### config.mk
export PLATFORM = ihp-sg13g2
export DESIGN_NAME = upset_event_logger
export DESIGN_NICKNAME = d
export VERILOG_FILES = /design/src/rtl/upset_event_logger.sv
export SDC_FILE = /design/constraint.sdc
export NUM_CORES = 1
export LEC_CHECK = 0
export ABC_AREA = 1
export BUFFER_PORTS_ARGS = -buffer_cell sg13g2_buf_2
export CAP_MARGIN = 25
export CORE_MARGIN = 30
export CORE_UTILIZATION = 55
export CTS_CLUSTER_DIAMETER = 60
export CTS_CLUSTER_SIZE = 6
export DETAILED_ROUTE_END_ITERATION = 10
export PLACE_DENSITY = 0.75
export SLEW_MARGIN = 40
export SYNTH_ARGS = -nofsm -noshare
export SYNTH_HDL_FRONTEND = slang
export SYNTH_SLANG_ARGS = --single-unit
### constraint.sdc
create_clock -name clk -period 2.3 [get_ports clk]
set_input_delay 0.46 -clock clk [delete_from_list [all_inputs] [get_ports clk]]
set_output_delay 0.46 -clock clk [all_outputs]
set_load 0.1 [all_outputs]
### src/rtl/upset_event_logger.sv
// Upset event logger: registers sensor-tree error lines, counts rising edges per channel
// and queues timestamped {channel, ts} records for valid/ready readout.
module upset_event_logger #(
  parameter int CHANNELS   = 4,
  parameter int COUNT_W    = 16,
  parameter int TS_W       = 32,
  parameter int FIFO_DEPTH = 8,
  localparam int CH_W      = (CHANNELS > 1) ? $clog2(CHANNELS) : 1
) (
  input  logic                        clk,
  input  logic                        rst,
  input  logic [CHANNELS-1:0]         sensor_error,
  input  logic                        clear,
  output logic                        evt_valid,
  input  logic                        evt_ready,
  output logic [CH_W-1:0]             evt_channel,
  output logic [TS_W-1:0]             evt_timestamp,
  output logic [CHANNELS*COUNT_W-1:0] count,
  output logic                        overflow,
  output logic                        any_error
);

  localparam int PTR_W = $clog2(FIFO_DEPTH);

  logic [CHANNELS-1:0] s1_reg;
  logic [CHANNELS-1:0] s2_reg;
  logic [CHANNELS-1:0] rise;
  logic [TS_W-1:0]     ts_reg;

  logic [CHANNELS-1:0] pend_reg;
  logic [CHANNELS-1:0] pend_next;
  logic [TS_W-1:0]     pend_ts_reg [CHANNELS];
  logic [CHANNELS-1:0] grant;
  logic [CHANNELS-1:0] take;
  logic [CHANNELS-1:0] coalesce;
  logic [CH_W-1:0]     grant_idx;
  logic                grant_found;
  logic                overflow_reg;

  logic [CH_W-1:0]     fifo_ch_mem [FIFO_DEPTH];
  logic [TS_W-1:0]     fifo_ts_mem [FIFO_DEPTH];
  logic [PTR_W:0]      wr_ptr_reg;
  logic [PTR_W:0]      rd_ptr_reg;
  logic                fifo_empty;
  logic                fifo_full;
  logic                push;
  logic                pop;

  always_ff @(posedge clk) begin
    if (rst) begin
      s1_reg <= '0;
      s2_reg <= '0;
      ts_reg <= '0;
    end else begin
      s1_reg <= sensor_error;
      s2_reg <= s1_reg;
      ts_reg <= ts_reg + TS_W'(1);
    end
  end

  assign rise      = s1_reg & ~s2_reg;
  assign any_error = |s1_reg;

  // Per-channel saturating counters; clear wins over a same-cycle rise.
  generate
    for (genvar gi = 0; gi < CHANNELS; gi++) begin : g_cnt
      logic [COUNT_W-1:0] cnt_reg;
      always_ff @(posedge clk) begin
        if (rst || clear) begin
          cnt_reg <= '0;
        end else if (rise[gi] && (cnt_reg != '1)) begin
          cnt_reg <= cnt_reg + COUNT_W'(1);
        end
      end
      assign count[gi*COUNT_W +: COUNT_W] = cnt_reg;
    end
  endgenerate

  // Fixed-priority arbiter: lowest-index pending channel goes to the queue.
  always_comb begin
    grant       = '0;
    grant_idx   = '0;
    grant_found = 1'b0;
    for (int i = 0; i < CHANNELS; i++) begin
      if (pend_reg[i] && !grant_found) begin
        grant_found = 1'b1;
        grant[i]    = 1'b1;
        grant_idx   = CH_W'(i);
      end
    end
  end

  assign pop       = ~fifo_empty & evt_ready;
  assign push      = grant_found & (~fifo_full | pop);
  assign take      = push ? grant : '0;
  // A rise on a channel being pushed this cycle starts a fresh pending record.
  assign pend_next = (pend_reg & ~take) | rise;
  assign coalesce  = rise & pend_reg & ~take;

  always_ff @(posedge clk) begin
    if (rst) begin
      pend_reg <= '0;
    end else begin
      pend_reg <= pend_next;
    end
  end

  always_ff @(posedge clk) begin
    for (int i = 0; i < CHANNELS; i++) begin
      if (rise[i] && (!pend_reg[i] || take[i])) begin
        pend_ts_reg[i] <= ts_reg;
      end
    end
  end

  always_ff @(posedge clk) begin
    if (rst || clear) begin
      overflow_reg <= 1'b0;
    end else if (|coalesce) begin
      overflow_reg <= 1'b1;
    end
  end

  assign overflow = overflow_reg;

  // Record storage carries no reset; the read side is masked while empty.
  always_ff @(posedge clk) begin
    if (push) begin
      fifo_ch_mem[wr_ptr_reg[PTR_W-1:0]] <= grant_idx;
      fifo_ts_mem[wr_ptr_reg[PTR_W-1:0]] <= pend_ts_reg[grant_idx];
    end
  end

  always_ff @(posedge clk) begin
    if (rst) begin
      wr_ptr_reg <= '0;
      rd_ptr_reg <= '0;
    end else begin
      if (push) begin
        wr_ptr_reg <= wr_ptr_reg + (PTR_W+1)'(1);
      end
      if (pop) begin
        rd_ptr_reg <= rd_ptr_reg + (PTR_W+1)'(1);
      end
    end
  end

  assign fifo_empty = (wr_ptr_reg == rd_ptr_reg);
  assign fifo_full  = (wr_ptr_reg[PTR_W] != rd_ptr_reg[PTR_W]) &&
                      (wr_ptr_reg[PTR_W-1:0] == rd_ptr_reg[PTR_W-1:0]);

  assign evt_valid     = ~fifo_empty;
  assign evt_channel   = fifo_empty ? '0 : fifo_ch_mem[rd_ptr_reg[PTR_W-1:0]];
  assign evt_timestamp = fifo_empty ? '0 : fifo_ts_mem[rd_ptr_reg[PTR_W-1:0]];

endmodule

=== Word level (Yosys, flattened, before mapping) ===
Memory sizes are Yosys's and may differ from the RTL's. A register that Yosys moved wholly into a read port is not among the register bits.
Cells that the tools add are included.

* Add/sub/neg operators: 7
* Equality and inequality tests: 7
* Muxes and demuxes: 27
* Bitwise logic cells: 12
* Reduce and logical (&&, ||, !) cells: 26

{| class="wikitable"
|+ Operators by type and width
! cell !! number
|-
| $add A16 B1 Y16 const B || 4
|-
| $ne A16 B16 Y1 const B || 4
|-
| $add A32 B1 Y32 const B || 1
|-
| $mux W32 || 1
|-
| $mux W1 || 18
|-
| $and A4 B4 Y4 || 4
|-
| $logic_and A1 B1 Y1 || 12
|-
| $mux W3 || 4
|-
| $add A4 B1 Y4 const B || 2
|-
| $not A4 Y4 || 2
|-
| $reduce_or A4 Y1 || 2
|-
| $logic_not A1 Y1 || 7
|-
| $mux W2 || 3
|-
| $logic_or A1 B1 Y1 || 5
|-
| $eq A4 B4 Y1 || 1
|-
| $mux W4 || 1
|-
| $or A4 B4 Y4 || 1
|-
| $eq A3 B3 Y1 || 1
|-
| $and A1 B1 Y1 || 2
|-
| $not A1 Y1 || 2
|-
| $ne A1 B1 Y1 || 1
|-
| $or A1 B1 Y1 || 1
|}

* Register bits after elaboration: 117
* Bits in writable memories: 400
* Output and inout port bits: 101
* Memories: 3

{| class="wikitable"
|+ Memory list
! name !! words !! bits a word !! read ports !! clocked after Yosys merged registers in !! write ports !! line !! RTL
|-
| fifo_ts_mem || 8 || 32 || 1 || 1 || 1 || 41 || <nowiki>logic [TS_W-1:0] fifo_ts_mem [FIFO_DEPTH];</nowiki>
|-
| pend_ts_reg || 4 || 32 || 1 || 0 || 4 || 32 || <nowiki>logic [TS_W-1:0] pend_ts_reg [CHANNELS];</nowiki>
|-
| fifo_ch_mem || 8 || 2 || 1 || 1 || 1 || 40 || <nowiki>logic [CH_W-1:0] fifo_ch_mem [FIFO_DEPTH];</nowiki>
|}

=== Longest topological paths before layout ===
Gate-level depths: netlist of the first run.

* Depth in word-level cells: 16
* Gate-level depth with buffers: 23

=== Least setup slack after synthesis of the first run ===
No wires, ideal clock.

* Kind: reg-to-reg
* From: register g_cnt[3].cnt_reg[1]
* To: register g_cnt[3].cnt_reg[10]
* Library setup time: 0.126 ns
* Arrival: 2.121 ns
* Required time: 2.174 ns
* Setup slack: 0.054 ns
* Stages on the path, launching flop included: 22
* Period minus slack after synthesis: 2.246 ns
* Cells stage by stage: dfrbpq_1 > nand3_1 > nor2b_1 > nand2_1 > nor2b_1 > nand2_1 > nor2_1 > nand4_1 > inv_1 > nand3_1 > nor2b_1 > nand2_1 > a21oi_1 > buf_1 > nor2_1 > nand2_1 > inv_1 > nand3_1 > nand3b_1 > inv_1 > nor2_1 > nor3_1

* Cells in the longest elaborated chain, start to end: 2

{| class="wikitable"
|+ RTL lines
! element !! line !! RTL
|-
| start, declared || 67 || <nowiki>logic [COUNT_W-1:0] cnt_reg;</nowiki>
|-
| start signal, assigned || 72 || <nowiki>cnt_reg <= cnt_reg + COUNT_W'(1);</nowiki>
|-
| parallel branches: the longest is 2 deep, another holds $add A16 B1 Y16 || - ||
|}

Parallel ways; which one is timed is not known.
A chain may end at the register's enable or synchronous reset.

==> results.cfg, run 1 <==
[floorplanning]
die_width_um = 342.4
core_area_mm2 = 0.07881
placementRows = 74
die_h_um = 342.4
ios = 109
start_util_pct = 55.65
design.die.area_mm2 = 0.1172
taps = 0

[synthesis]
synth.distinct_cells = 28
synth_seq_cells = 520
syn_avg_cell_area_um2 = 16.03
synth_common_cells = 520 x dfrbpq_1, 388 x nand2_1, 378 x a21oi_1
ys_seq_area_share_pct = 58.08
yosysMostFrequentCell = dfrbpq_1
synth_area_mm2 = 0.04386
synthCells = 2736
synth_top_area_share_pct = 58.08
yosys_warnings = 1
synth.area.top_cells = dfrbpq_1 58%, a21oi_1 7.8%, nand2_1 6.4%
synth_top_area_cell = dfrbpq_1
synthFlopType = dfrbpq_1

[critical_path]
cp_slowest_cell = dfrbpq_2
cp_slowest_stage_delay_ps = 200
crit_top_cell = buf_1
worst_ep_arrival_time_ps = 2730
r2r-start = ts_reg[0]
endpoint_kind = flop
path_class = flop to flop
r2r_cells = 30
worstReg2RegEnd = pend_ts_reg[0][0]
critPathBufInv = 29
cp_max_fo = 5
r2r_setup_slack_ps = -240
start_kind = flop
cpLargestDelayFamily = buffers and inverters
cp.required_ps = 2490

[sta]
maxSlewViolCount = 0
skew_ps = 9.442
timing.final.ws_setup_ps = -236.5
tightest_slew_ps = 498.9
hold_viol_final = 0
rsz0062_at_grt = yes
fmax_mhz = 394.2
fin_crit_sh_pct = 110.3
min_period_ps = 2537
setup_violations = 9
drv_fanout = 1
relSlewSlack_pct = 80.10

[clocking]
clkTransAtPathRegs_ps = 20
numCtsBuffers = 104
cts_tree = built
cts_buffer_depth = 3
htree_levels = 4
clkSinkCount = 520
insertion_delay_ps = 330
clock-root-buffer = buf_16

[place]
place_ws_ps = -57.72
gp_congestion = 0.4868
io_buffer_count = 108
dp_hpwl_mm = 63.02
dpl_cell_area_mm2 = 0.04999

[cells_and_area]
layout.nets = 3615
largest_register_ffs = 256
area_growth_pct = 27.12
diodes = 0
final_cell_area_mm2 = 0.05576
layout-drive-gt1-share_pct = 9.458

[worst_hold_path]
hold_class = input port to flop
holdPathStages = 2
min_to = s1_reg[2]
worstHoldStart = sensor_error[2]

[global_route]
grt_max_degree = 17
grt_usage_pct = 9.348
antenna_found_initial = 0
grt_overflow = 0
grt_pass1_wl_mm = 133.7
grt_pass1_vias = 20210

[route]
drtIter0Drc = 1139
detail-route-antenna-nets = 0
vias = 20330
drt_wl_total_mm = 86.05
wl_per_cell_um = 23.80
via_per_inst = 5.622
drc = 0
dr.pass1.iters = 5

[outcome]
failed_checks = fanout limit, setup timing
status = complete, but fails checks

[power]
leakagePower_nw = 1843
vdd_drop_max_mv = 9.056
p_per_area_mw_per_mm2 = 506.7

[run]
maxCapViolCount = 0
layout by cell type (no fill, tap or decap):
cell type / n
nand2_1: 384
nor2_1: 320
mux2_1: 66
buf_16: 124
buf_1: 276
nor3_2: 9
nand2b_1: 3
nor3_1: 89
dfrbpq_2: 5
nor2_2: 7
inv_4: 3
buf_4: 19
a221oi_1: 35
tiehi: 520
xor2_1: 1
nand4_1: 12
buf_8: 20
nor2b_2: 2
a22oi_1: 66
a21o_1: 3
a21oi_1: 376
buf_2: 143
inv_1: 299
a21oi_2: 2
and2_1: 8
nand3b_1: 3
nand3_1: 12
o21ai_1: 248
nor4_1: 2
dfrbpq_1: 515
xnor2_1: 6
inv_2: 3
nand2_2: 5
nor2b_1: 30
power breakdown:
| part | internal, mW | switching, mW | total (mW) |
|---|---|---|---|
| clock network | 7.11 | 3.03 | 10.1 |
| logic | 1.39 | 2.62 | 4.01 |
| registers | 13.8 | 0.271 | 14.1 |
| total | 22.3 | 5.92 | 28.3 |
worst reg2reg max path: cells and delay by family (launching register included):
family | cells | stage delay [ps]
compound gates | 1 | 90
buf+inv | 29 | 2100
flops | 1 | 200
stage by stage:
step | hold slack, ps | cells | setup TNS (ps) | util [%] | power, mW
detailed placement | 280.0 | 3451 | -135.3 | 63.43 | 18.06
CTS | 239.9 | 3570 | 0 | 70.08 | 28.23
global placement | 273.9 | 3449 | 0 | 63.41 | 17.94
floorplan | 261.1 | 3255 | 0 | - | 16.69
global route | 244.9 | 3616 | -3459 | 70.74 | 29.07
finish | 284.3 | 3616 | -1234 | 70.74 | 28.25
routing by layer:
layer | global-route usage, % | vias up | wire (µm)
Metal1 | - | 10600 | -
Metal2 | 23.92 | 9188 | 47080
Metal3 | 14.25 | 544 | 35630
Metal4 | 0.1735 | 2 | 3322
Metal5 | 0 | - | 14
worst max path at each step:
stage                                    from                   end  slack, ps  cells after the start
after floorplan           g_cnt[3].cnt_reg[1]  g_cnt[3].cnt_reg[10]         50                     21
after global placement              ts_reg[0]            ts_reg[31]         20                     13
after detailed placement            ts_reg[0]            ts_reg[31]        -60                     13
after CTS                           ts_reg[0]            ts_reg[31]          2                     14
after global routing                ts_reg[0]     pend_ts_reg[1][0]       -400                     30
final                               ts_reg[0]     pend_ts_reg[0][0]       -240                     30
logic make-up (layout without fill, tap and decap cells):
group,Yosys count,after routing,synth area share (%)
buffers and inverters,526,887,7.542
DFF,520,520,58.08
and+or+nand+nor,886,886,15.57
AOI/OAI and AO/OA,730,730,15.83
muxes,66,66,2.730
other,1,520,0.01655
xor gates and xnor gates,7,7,0.2317
final cells by class:
class,count,area (µm²)
fill,3470,23060
tie,520,3774
clock inverter,2,10.89
clock buffer,113,5126
inverter,303,1671
sequential,520,25480
timing repair buffer,469,4547
multi-input combinational,1689,15140
what timing repair did:
action / 4_1_cts / 5_1_grt
setup buffers: 4 / 46
endpoints found under the setup margin: 28 / 91
pin swaps: 5 / 29
gates resized for setup: 18 / 56
hold buffers: 0 / 0
(Power assumes the default switching activity.)
==> inputs of run 2 (changes only) <==
--- a/config.mk
+++ b/config.mk
@@ -14,6 +14,8 @@
 export CTS_CLUSTER_SIZE = 6
 export DETAILED_ROUTE_END_ITERATION = 10
 export PLACE_DENSITY = 0.75
+export SETUP_SLACK_MARGIN = 0.05
+export SKIP_LAST_GASP = 1
 export SLEW_MARGIN = 40
 export SYNTH_ARGS = -nofsm -noshare
 export SYNTH_HDL_FRONTEND = slang
==> run 2 against run 1 <==
Effect of this change: the flow still finishes with violations (fanout limit, setup timing); largest power group unchanged; via count grew 0.62%; total power grew 0.16%; sequential power is essentially flat.
==> results.cfg, run 2 (same netlist as run 1, synthesis figures left out) <==
[critical_path]
cp_max_fo = 5
endpoint_kind = flop
crit_top_cell = buf_1
start_kind = flop
worst_ep_arrival_time_ps = 2710
cp.required_ps = 2490
path_class = flop to flop
r2r-start = ts_reg[0]
cp_slowest_cell = dfrbpq_2
r2r_setup_slack_ps = -220
r2r_cells = 29
cp_slowest_stage_delay_ps = 200
worstReg2RegEnd = ts_reg[4]

[power]
p_comb_share_pct = 14.3
vdd_drop_max_mv = 8.303
p_total_mw = 28.30
switching_share_pct = 20.96
leakagePower_nw = 1831
seqPwrFrac_pct = 49.8
power.net_switching_mw = 5.933
p_clk_share_pct = 35.9
p_per_area_mw_per_mm2 = 504.9
p_int_mw = 22.37

[sta]
rsz0062_at_grt = yes
relSlewSlack_pct = 79.99
skew_ps = 9.280
min_period_ps = 2516
fmax_mhz = 397.5
hold_viol_final = 0
drv_fanout = 1
fin_crit_sh_pct = 109.4
maxSlewViolCount = 0
tightest_slew_ps = 501.8
setup_violations = 7
timing.final.ws_setup_ps = -215.8

[place]
gp_congestion = 0.4868
io_buffer_count = 108
dpl_cell_area_mm2 = 0.04999
dp_hpwl_mm = 63.02

[clocking]
insertion_delay_ps = 330
cts_buffer_depth = 3
clkSinkCount = 520
clock-root-buffer = buf_16
numCtsBuffers = 104
htree_levels = 4
clkTransAtPathRegs_ps = 20
cts_tree = built

[route]
dr.pass1.iters = 5
drtIter0Drc = 1111
detail-route-antenna-nets = 0
vias = 20460
drt_wl_total_mm = 86.64
wl_metal3_mm = 35.80
drc = 0
via_per_inst = 5.618
dr_wl_metal4_mm = 3.198
wl_per_cell_um = 23.80
drt-metal2-wl_mm = 47.61

[floorplanning]
die_h_um = 342.4
core_area_mm2 = 0.07881
ios = 109
start_util_pct = 55.65
design.die.area_mm2 = 0.1172
placementRows = 74
taps = 0
die_width_um = 342.4

[worst_hold_path]
min_to = s1_reg[2]
holdPathStages = 2
hold_class = input port to flop
worstHoldStart = sensor_error[2]

[global_route]
grt_overflow = 0
grt_pass1_wl_mm = 133.8
grt_usage_pct = 9.358
grt_max_degree = 17
antenna_found_initial = 0
grt_pass1_vias = 20200

[cells_and_area]
fill_cells = 3447
final_common_cell = tiehi
area_growth_pct = 27.79
layout.nets = 3640
mostFrequentLayoutCells = 520 x tiehi, 514 x dfrbpq_1, 384 x nand2_1
layout-drive-gt1-share_pct = 9.860
largest_register_ffs = 256
diodes = 0
final_cell_area_mm2 = 0.05605

[outcome]
failed_checks = fanout limit, setup timing
status = complete, but fails checks

[run]
maxCapViolCount = 0
run 2: cell types whose count changed in the layout (fill, tap and decap cells not counted), sizes merged:
| cell | before | now |
|---|---|---|
| buf | 582 | 607 |
run 2: power by group through the flow:
stage / registers [mW] / clock network (mW) / logic, mW
2_1_floorplan: 14.1 / 0 / 2.59
3_3_place_gp: 14.2 / 0 / 3.79
3_5_place_dp: 14.2 / 0 / 3.87
4_1_cts: 14.1 / 10.2 / 3.99
5_1_grt: 14.2 / 10.5 / 4.41
6_report: 14.1 / 10.1 / 4.05
run 2: layout make-up:
type                       instances  area (µm²)  area share [%]
inverter                         303        1667           2.975
tie                              520        3774           6.733
sequential                       520       25490           45.47
clock buffer                     113        5126           9.144
clock inverter                     2       10.89         0.01942
multi-input combinational       1689       15160           27.05
timing repair buffer             494        4830           8.617
run 2: per-layer routing:
metal   part of all wire [%]  global-route usage (%)
Metal5                 0.036                       0
Metal4                   3.7                  0.1735
Metal3                    41                   14.25
Metal2                    55                   23.97
run 2: critical path: cells and delay by family (launching register included):
| family | cells | cell delay (ps) |
|---|---|---|
| and+or+nand+nor | 4 | 390 |
| DFF | 1 | 200 |
| buffers and inverters | 25 | 1770 |
run 2: timing repair:
item / in CTS / in global routing
cloned: 0 / 0
setup buffers: 6 / 69
setup endpoints to repair: 45 / 133
endpoints found under the hold margin: 0 / 0
hold buffers: 0 / 0
gates resized for setup: 37 / 60
pin swaps: 14 / 26
run 2: worst max path at each step:
stage	start	endpoint
after global routing	ts_reg[0]	ts_reg[4]
after floorplan	g_cnt[3].cnt_reg[1]	g_cnt[3].cnt_reg[10]
after detailed placement	ts_reg[0]	ts_reg[31]
after global placement	ts_reg[0]	ts_reg[31]
final	ts_reg[0]	ts_reg[4]
after CTS	flop	evt_timestamp[19]
run 2: stage by stage:
stage | std cells | utilization, % | worst slack (ps) | hold slack [ps] | TNS (ps)
CTS | 3572 | 70.19 | 16.12 | 239.9 | 0
global route | 3641 | 71.12 | -346.4 | 244.9 | -2960
detailed placement | 3451 | 63.43 | -57.72 | 280.0 | -135.3
floorplan | 3255 | - | 53.52 | 261.1 | 0
global placement | 3449 | 63.41 | 19.75 | 273.9 | 0
finish | 3641 | 71.12 | -215.8 | 283.7 | -745.3
==> inputs of run 3 (changes only) <==
--- a/config.mk
+++ b/config.mk
@@ -13,7 +13,7 @@
 export CTS_CLUSTER_DIAMETER = 60
 export CTS_CLUSTER_SIZE = 6
 export DETAILED_ROUTE_END_ITERATION = 10
-export PLACE_DENSITY = 0.75
+export PLACE_DENSITY_LB_ADDON = 0.2
 export SETUP_SLACK_MARGIN = 0.05
 export SKIP_LAST_GASP = 1
 export SLEW_MARGIN = 40
==> run 3 against run 2 <==
Effect of this change: the flow finishes with violations (fanout limit); clock skew down 0.90 ps; die area stayed put; register-to-register slack improved by 440 ps; maximum frequency increased by 17%; worst setup slack gained 360 ps; combinational power up 9.9%; final area grew 0.78%; total power grew 1.7%; highest routed layer unchanged.
==> results.cfg, run 3 (same netlist as run 1, synthesis figures left out) <==
[outcome]
status = complete, but fails checks
failed_checks = fanout limit

[power]
leakagePower_nw = 1809
p_per_area_mw_per_mm2 = 509.3
vdd_drop_max_mv = 30.63

[cells_and_area]
register_area_mm2 = 0.02548
largest_register_ffs = 256
multi_input_area_mm2 = 0.01517
final_core_util_pct = 71.67
layout.nets = 3631
mostFrequentLayoutCells = 520 x tiehi, 515 x dfrbpq_1, 382 x nand2_1
area_growth_pct = 28.79
diodes = 0
fill_cells = 3464
instances_no_fill = 3634
layout-drive-gt1-share_pct = 9.906
final_common_cell = tiehi

[critical_path]
cp.required_ps = 1840
cpLargestDelayFamily = compound AO/OA/AOI/OAI gates
r2r_cells = 16
path_class = flop to output pin
start_kind = flop
cp_slowest_cell = a221oi_1
worstReg2RegEnd = ts_reg[31]
crit_chain = buf_4 > buf_2 > buf_4 > a21oi_1 > a22oi_1 > a221oi_1 > buf_16
r2r_setup_slack_ps = 220
cp_max_fo = 8
endpoint_kind = output pin
crit_end = evt_timestamp[22]
critPathBufInv = 4
crit_top_cell = buf_4
r2r-start = ts_reg[1]
path_depth = 7
cp_slowest_stage_delay_ps = 330
worst_ep_arrival_time_ps = 1700

[global_route]
grt_pass1_wl_mm = 133.5
grt_pass1_vias = 20100
antenna_found_initial = 0
grt_usage_pct = 9.363
grt_overflow = 0
grt_max_degree = 17

[worst_hold_path]
hold_class = flop to flop

[floorplanning]
taps = 0
die_h_um = 342.4
start_util_pct = 55.65
die_width_um = 342.4
design.die.area_mm2 = 0.1172
ios = 109
placementRows = 74
core_area_mm2 = 0.07881

[clocking]
clkTransAtPathRegs_ps = 20
clkSinkCount = 520
cts_buffer_depth = 3
numCtsBuffers = 106
cts_tree = built
clock-root-buffer = buf_16
insertion_delay_ps = 330
htree_levels = 4
cts_hold_buf = 0

[place]
dp.cells = 3474
dp_hpwl_mm = 63.64
gp_congestion = 0.4947
io_buffer_count = 108

[run]
maxCapViolCount = 0

[sta]
rsz0062_at_grt = yes
maxSlewViolCount = 0
tightest_slew_ps = 517.2
fin_setup_tns_ps = 0
fin_crit_sh_pct = 93.78
skew_ps = 8.378
setup_violations = 0
relSlewSlack_pct = 79.37
hold_viol_final = 0
drv_fanout = 1
min_period_ps = 2157
fmax_mhz = 463.6

[route]
dr.pass1.iters = 4
drtIter0Drc = 988
detail-route-antenna-nets = 0
drc = 0
drt_wl_total_mm = 85.47
via_per_inst = 5.608
vias = 20380
wl_per_cell_um = 23.52
run 3: worst min-delay path by stage:
| stage | from | end | slack, ps | cells past startpoint |
|---|---|---|---|---|
| 2_1_floorplan | s1_reg[2] | s2_reg[2] | 260 | 2 |
| 3_3_place_gp | s1_reg[1] | s2_reg[1] | 280 | 2 |
| 3_5_place_dp | pend_ts_reg[1][16] | pend_ts_reg[1][16] | 280 | 2 |
| 4_1_cts | sensor_error[0] | s1_reg[0] | 240 | 2 |
| 5_1_grt | sensor_error[3] | s1_reg[3] | 250 | 2 |
| 6_report | pend_ts_reg[0][30] | pend_ts_reg[0][30] | 290 | 2 |
run 3: repair_timing:
item                       4_1_cts  5_1_grt
resized for setup               15       72
setup buffers                   29       19
setup endpoints to repair       40      176
pin swaps                       14       31
run 3: through the flow:
stage | worst slack, ps | hold WS [ps] | area, µm² | power [mW]
finish | 143.1 | 286.8 | 56490 | 28.77
CTS | 7.380 | 239.5 | 56140 | 28.79
detailed placement | -163.6 | 282.6 | 50700 | 18.56
global route | 2.983 | 246.0 | 56490 | 29.59
floorplan | 53.52 | 261.1 | 47630 | 16.69
global placement | -20.93 | 275.7 | 50690 | 18.43
run 3: area by class of cell:
cell class              instances  area share (%)
clock buffers                 114           9.116
clock inverters                 5         0.06745
inverters                     303           2.933
multi-input cells            1689           26.85
flip-flops and latches        520           45.11
tie cells                     520           6.681
repair buffers                483           9.241
run 3: metal layers:
layer / global-route usage, % / wire length, µm / vias to the layer above
Metal1: - / - / 10640
Metal2: 24.33 / 47870 / 9240
Metal3: 14.09 / 35040 / 495
Metal4: 0.02892 / 2529 / 4
Metal5: 0 / 24 / -
run 3: worst min-delay path, delay by kind of cell (launching register included):
kind	cells	cell delay [ps]
simple gates	1	40
compound gates	1	40
flops	1	170
run 3: report_power, final:
group | switching, mW | internal, mW
clock network | 3.05 | 7.15
registers | 0.280 | 13.8
logic | 2.69 | 1.76
total | 6.02 | 22.7
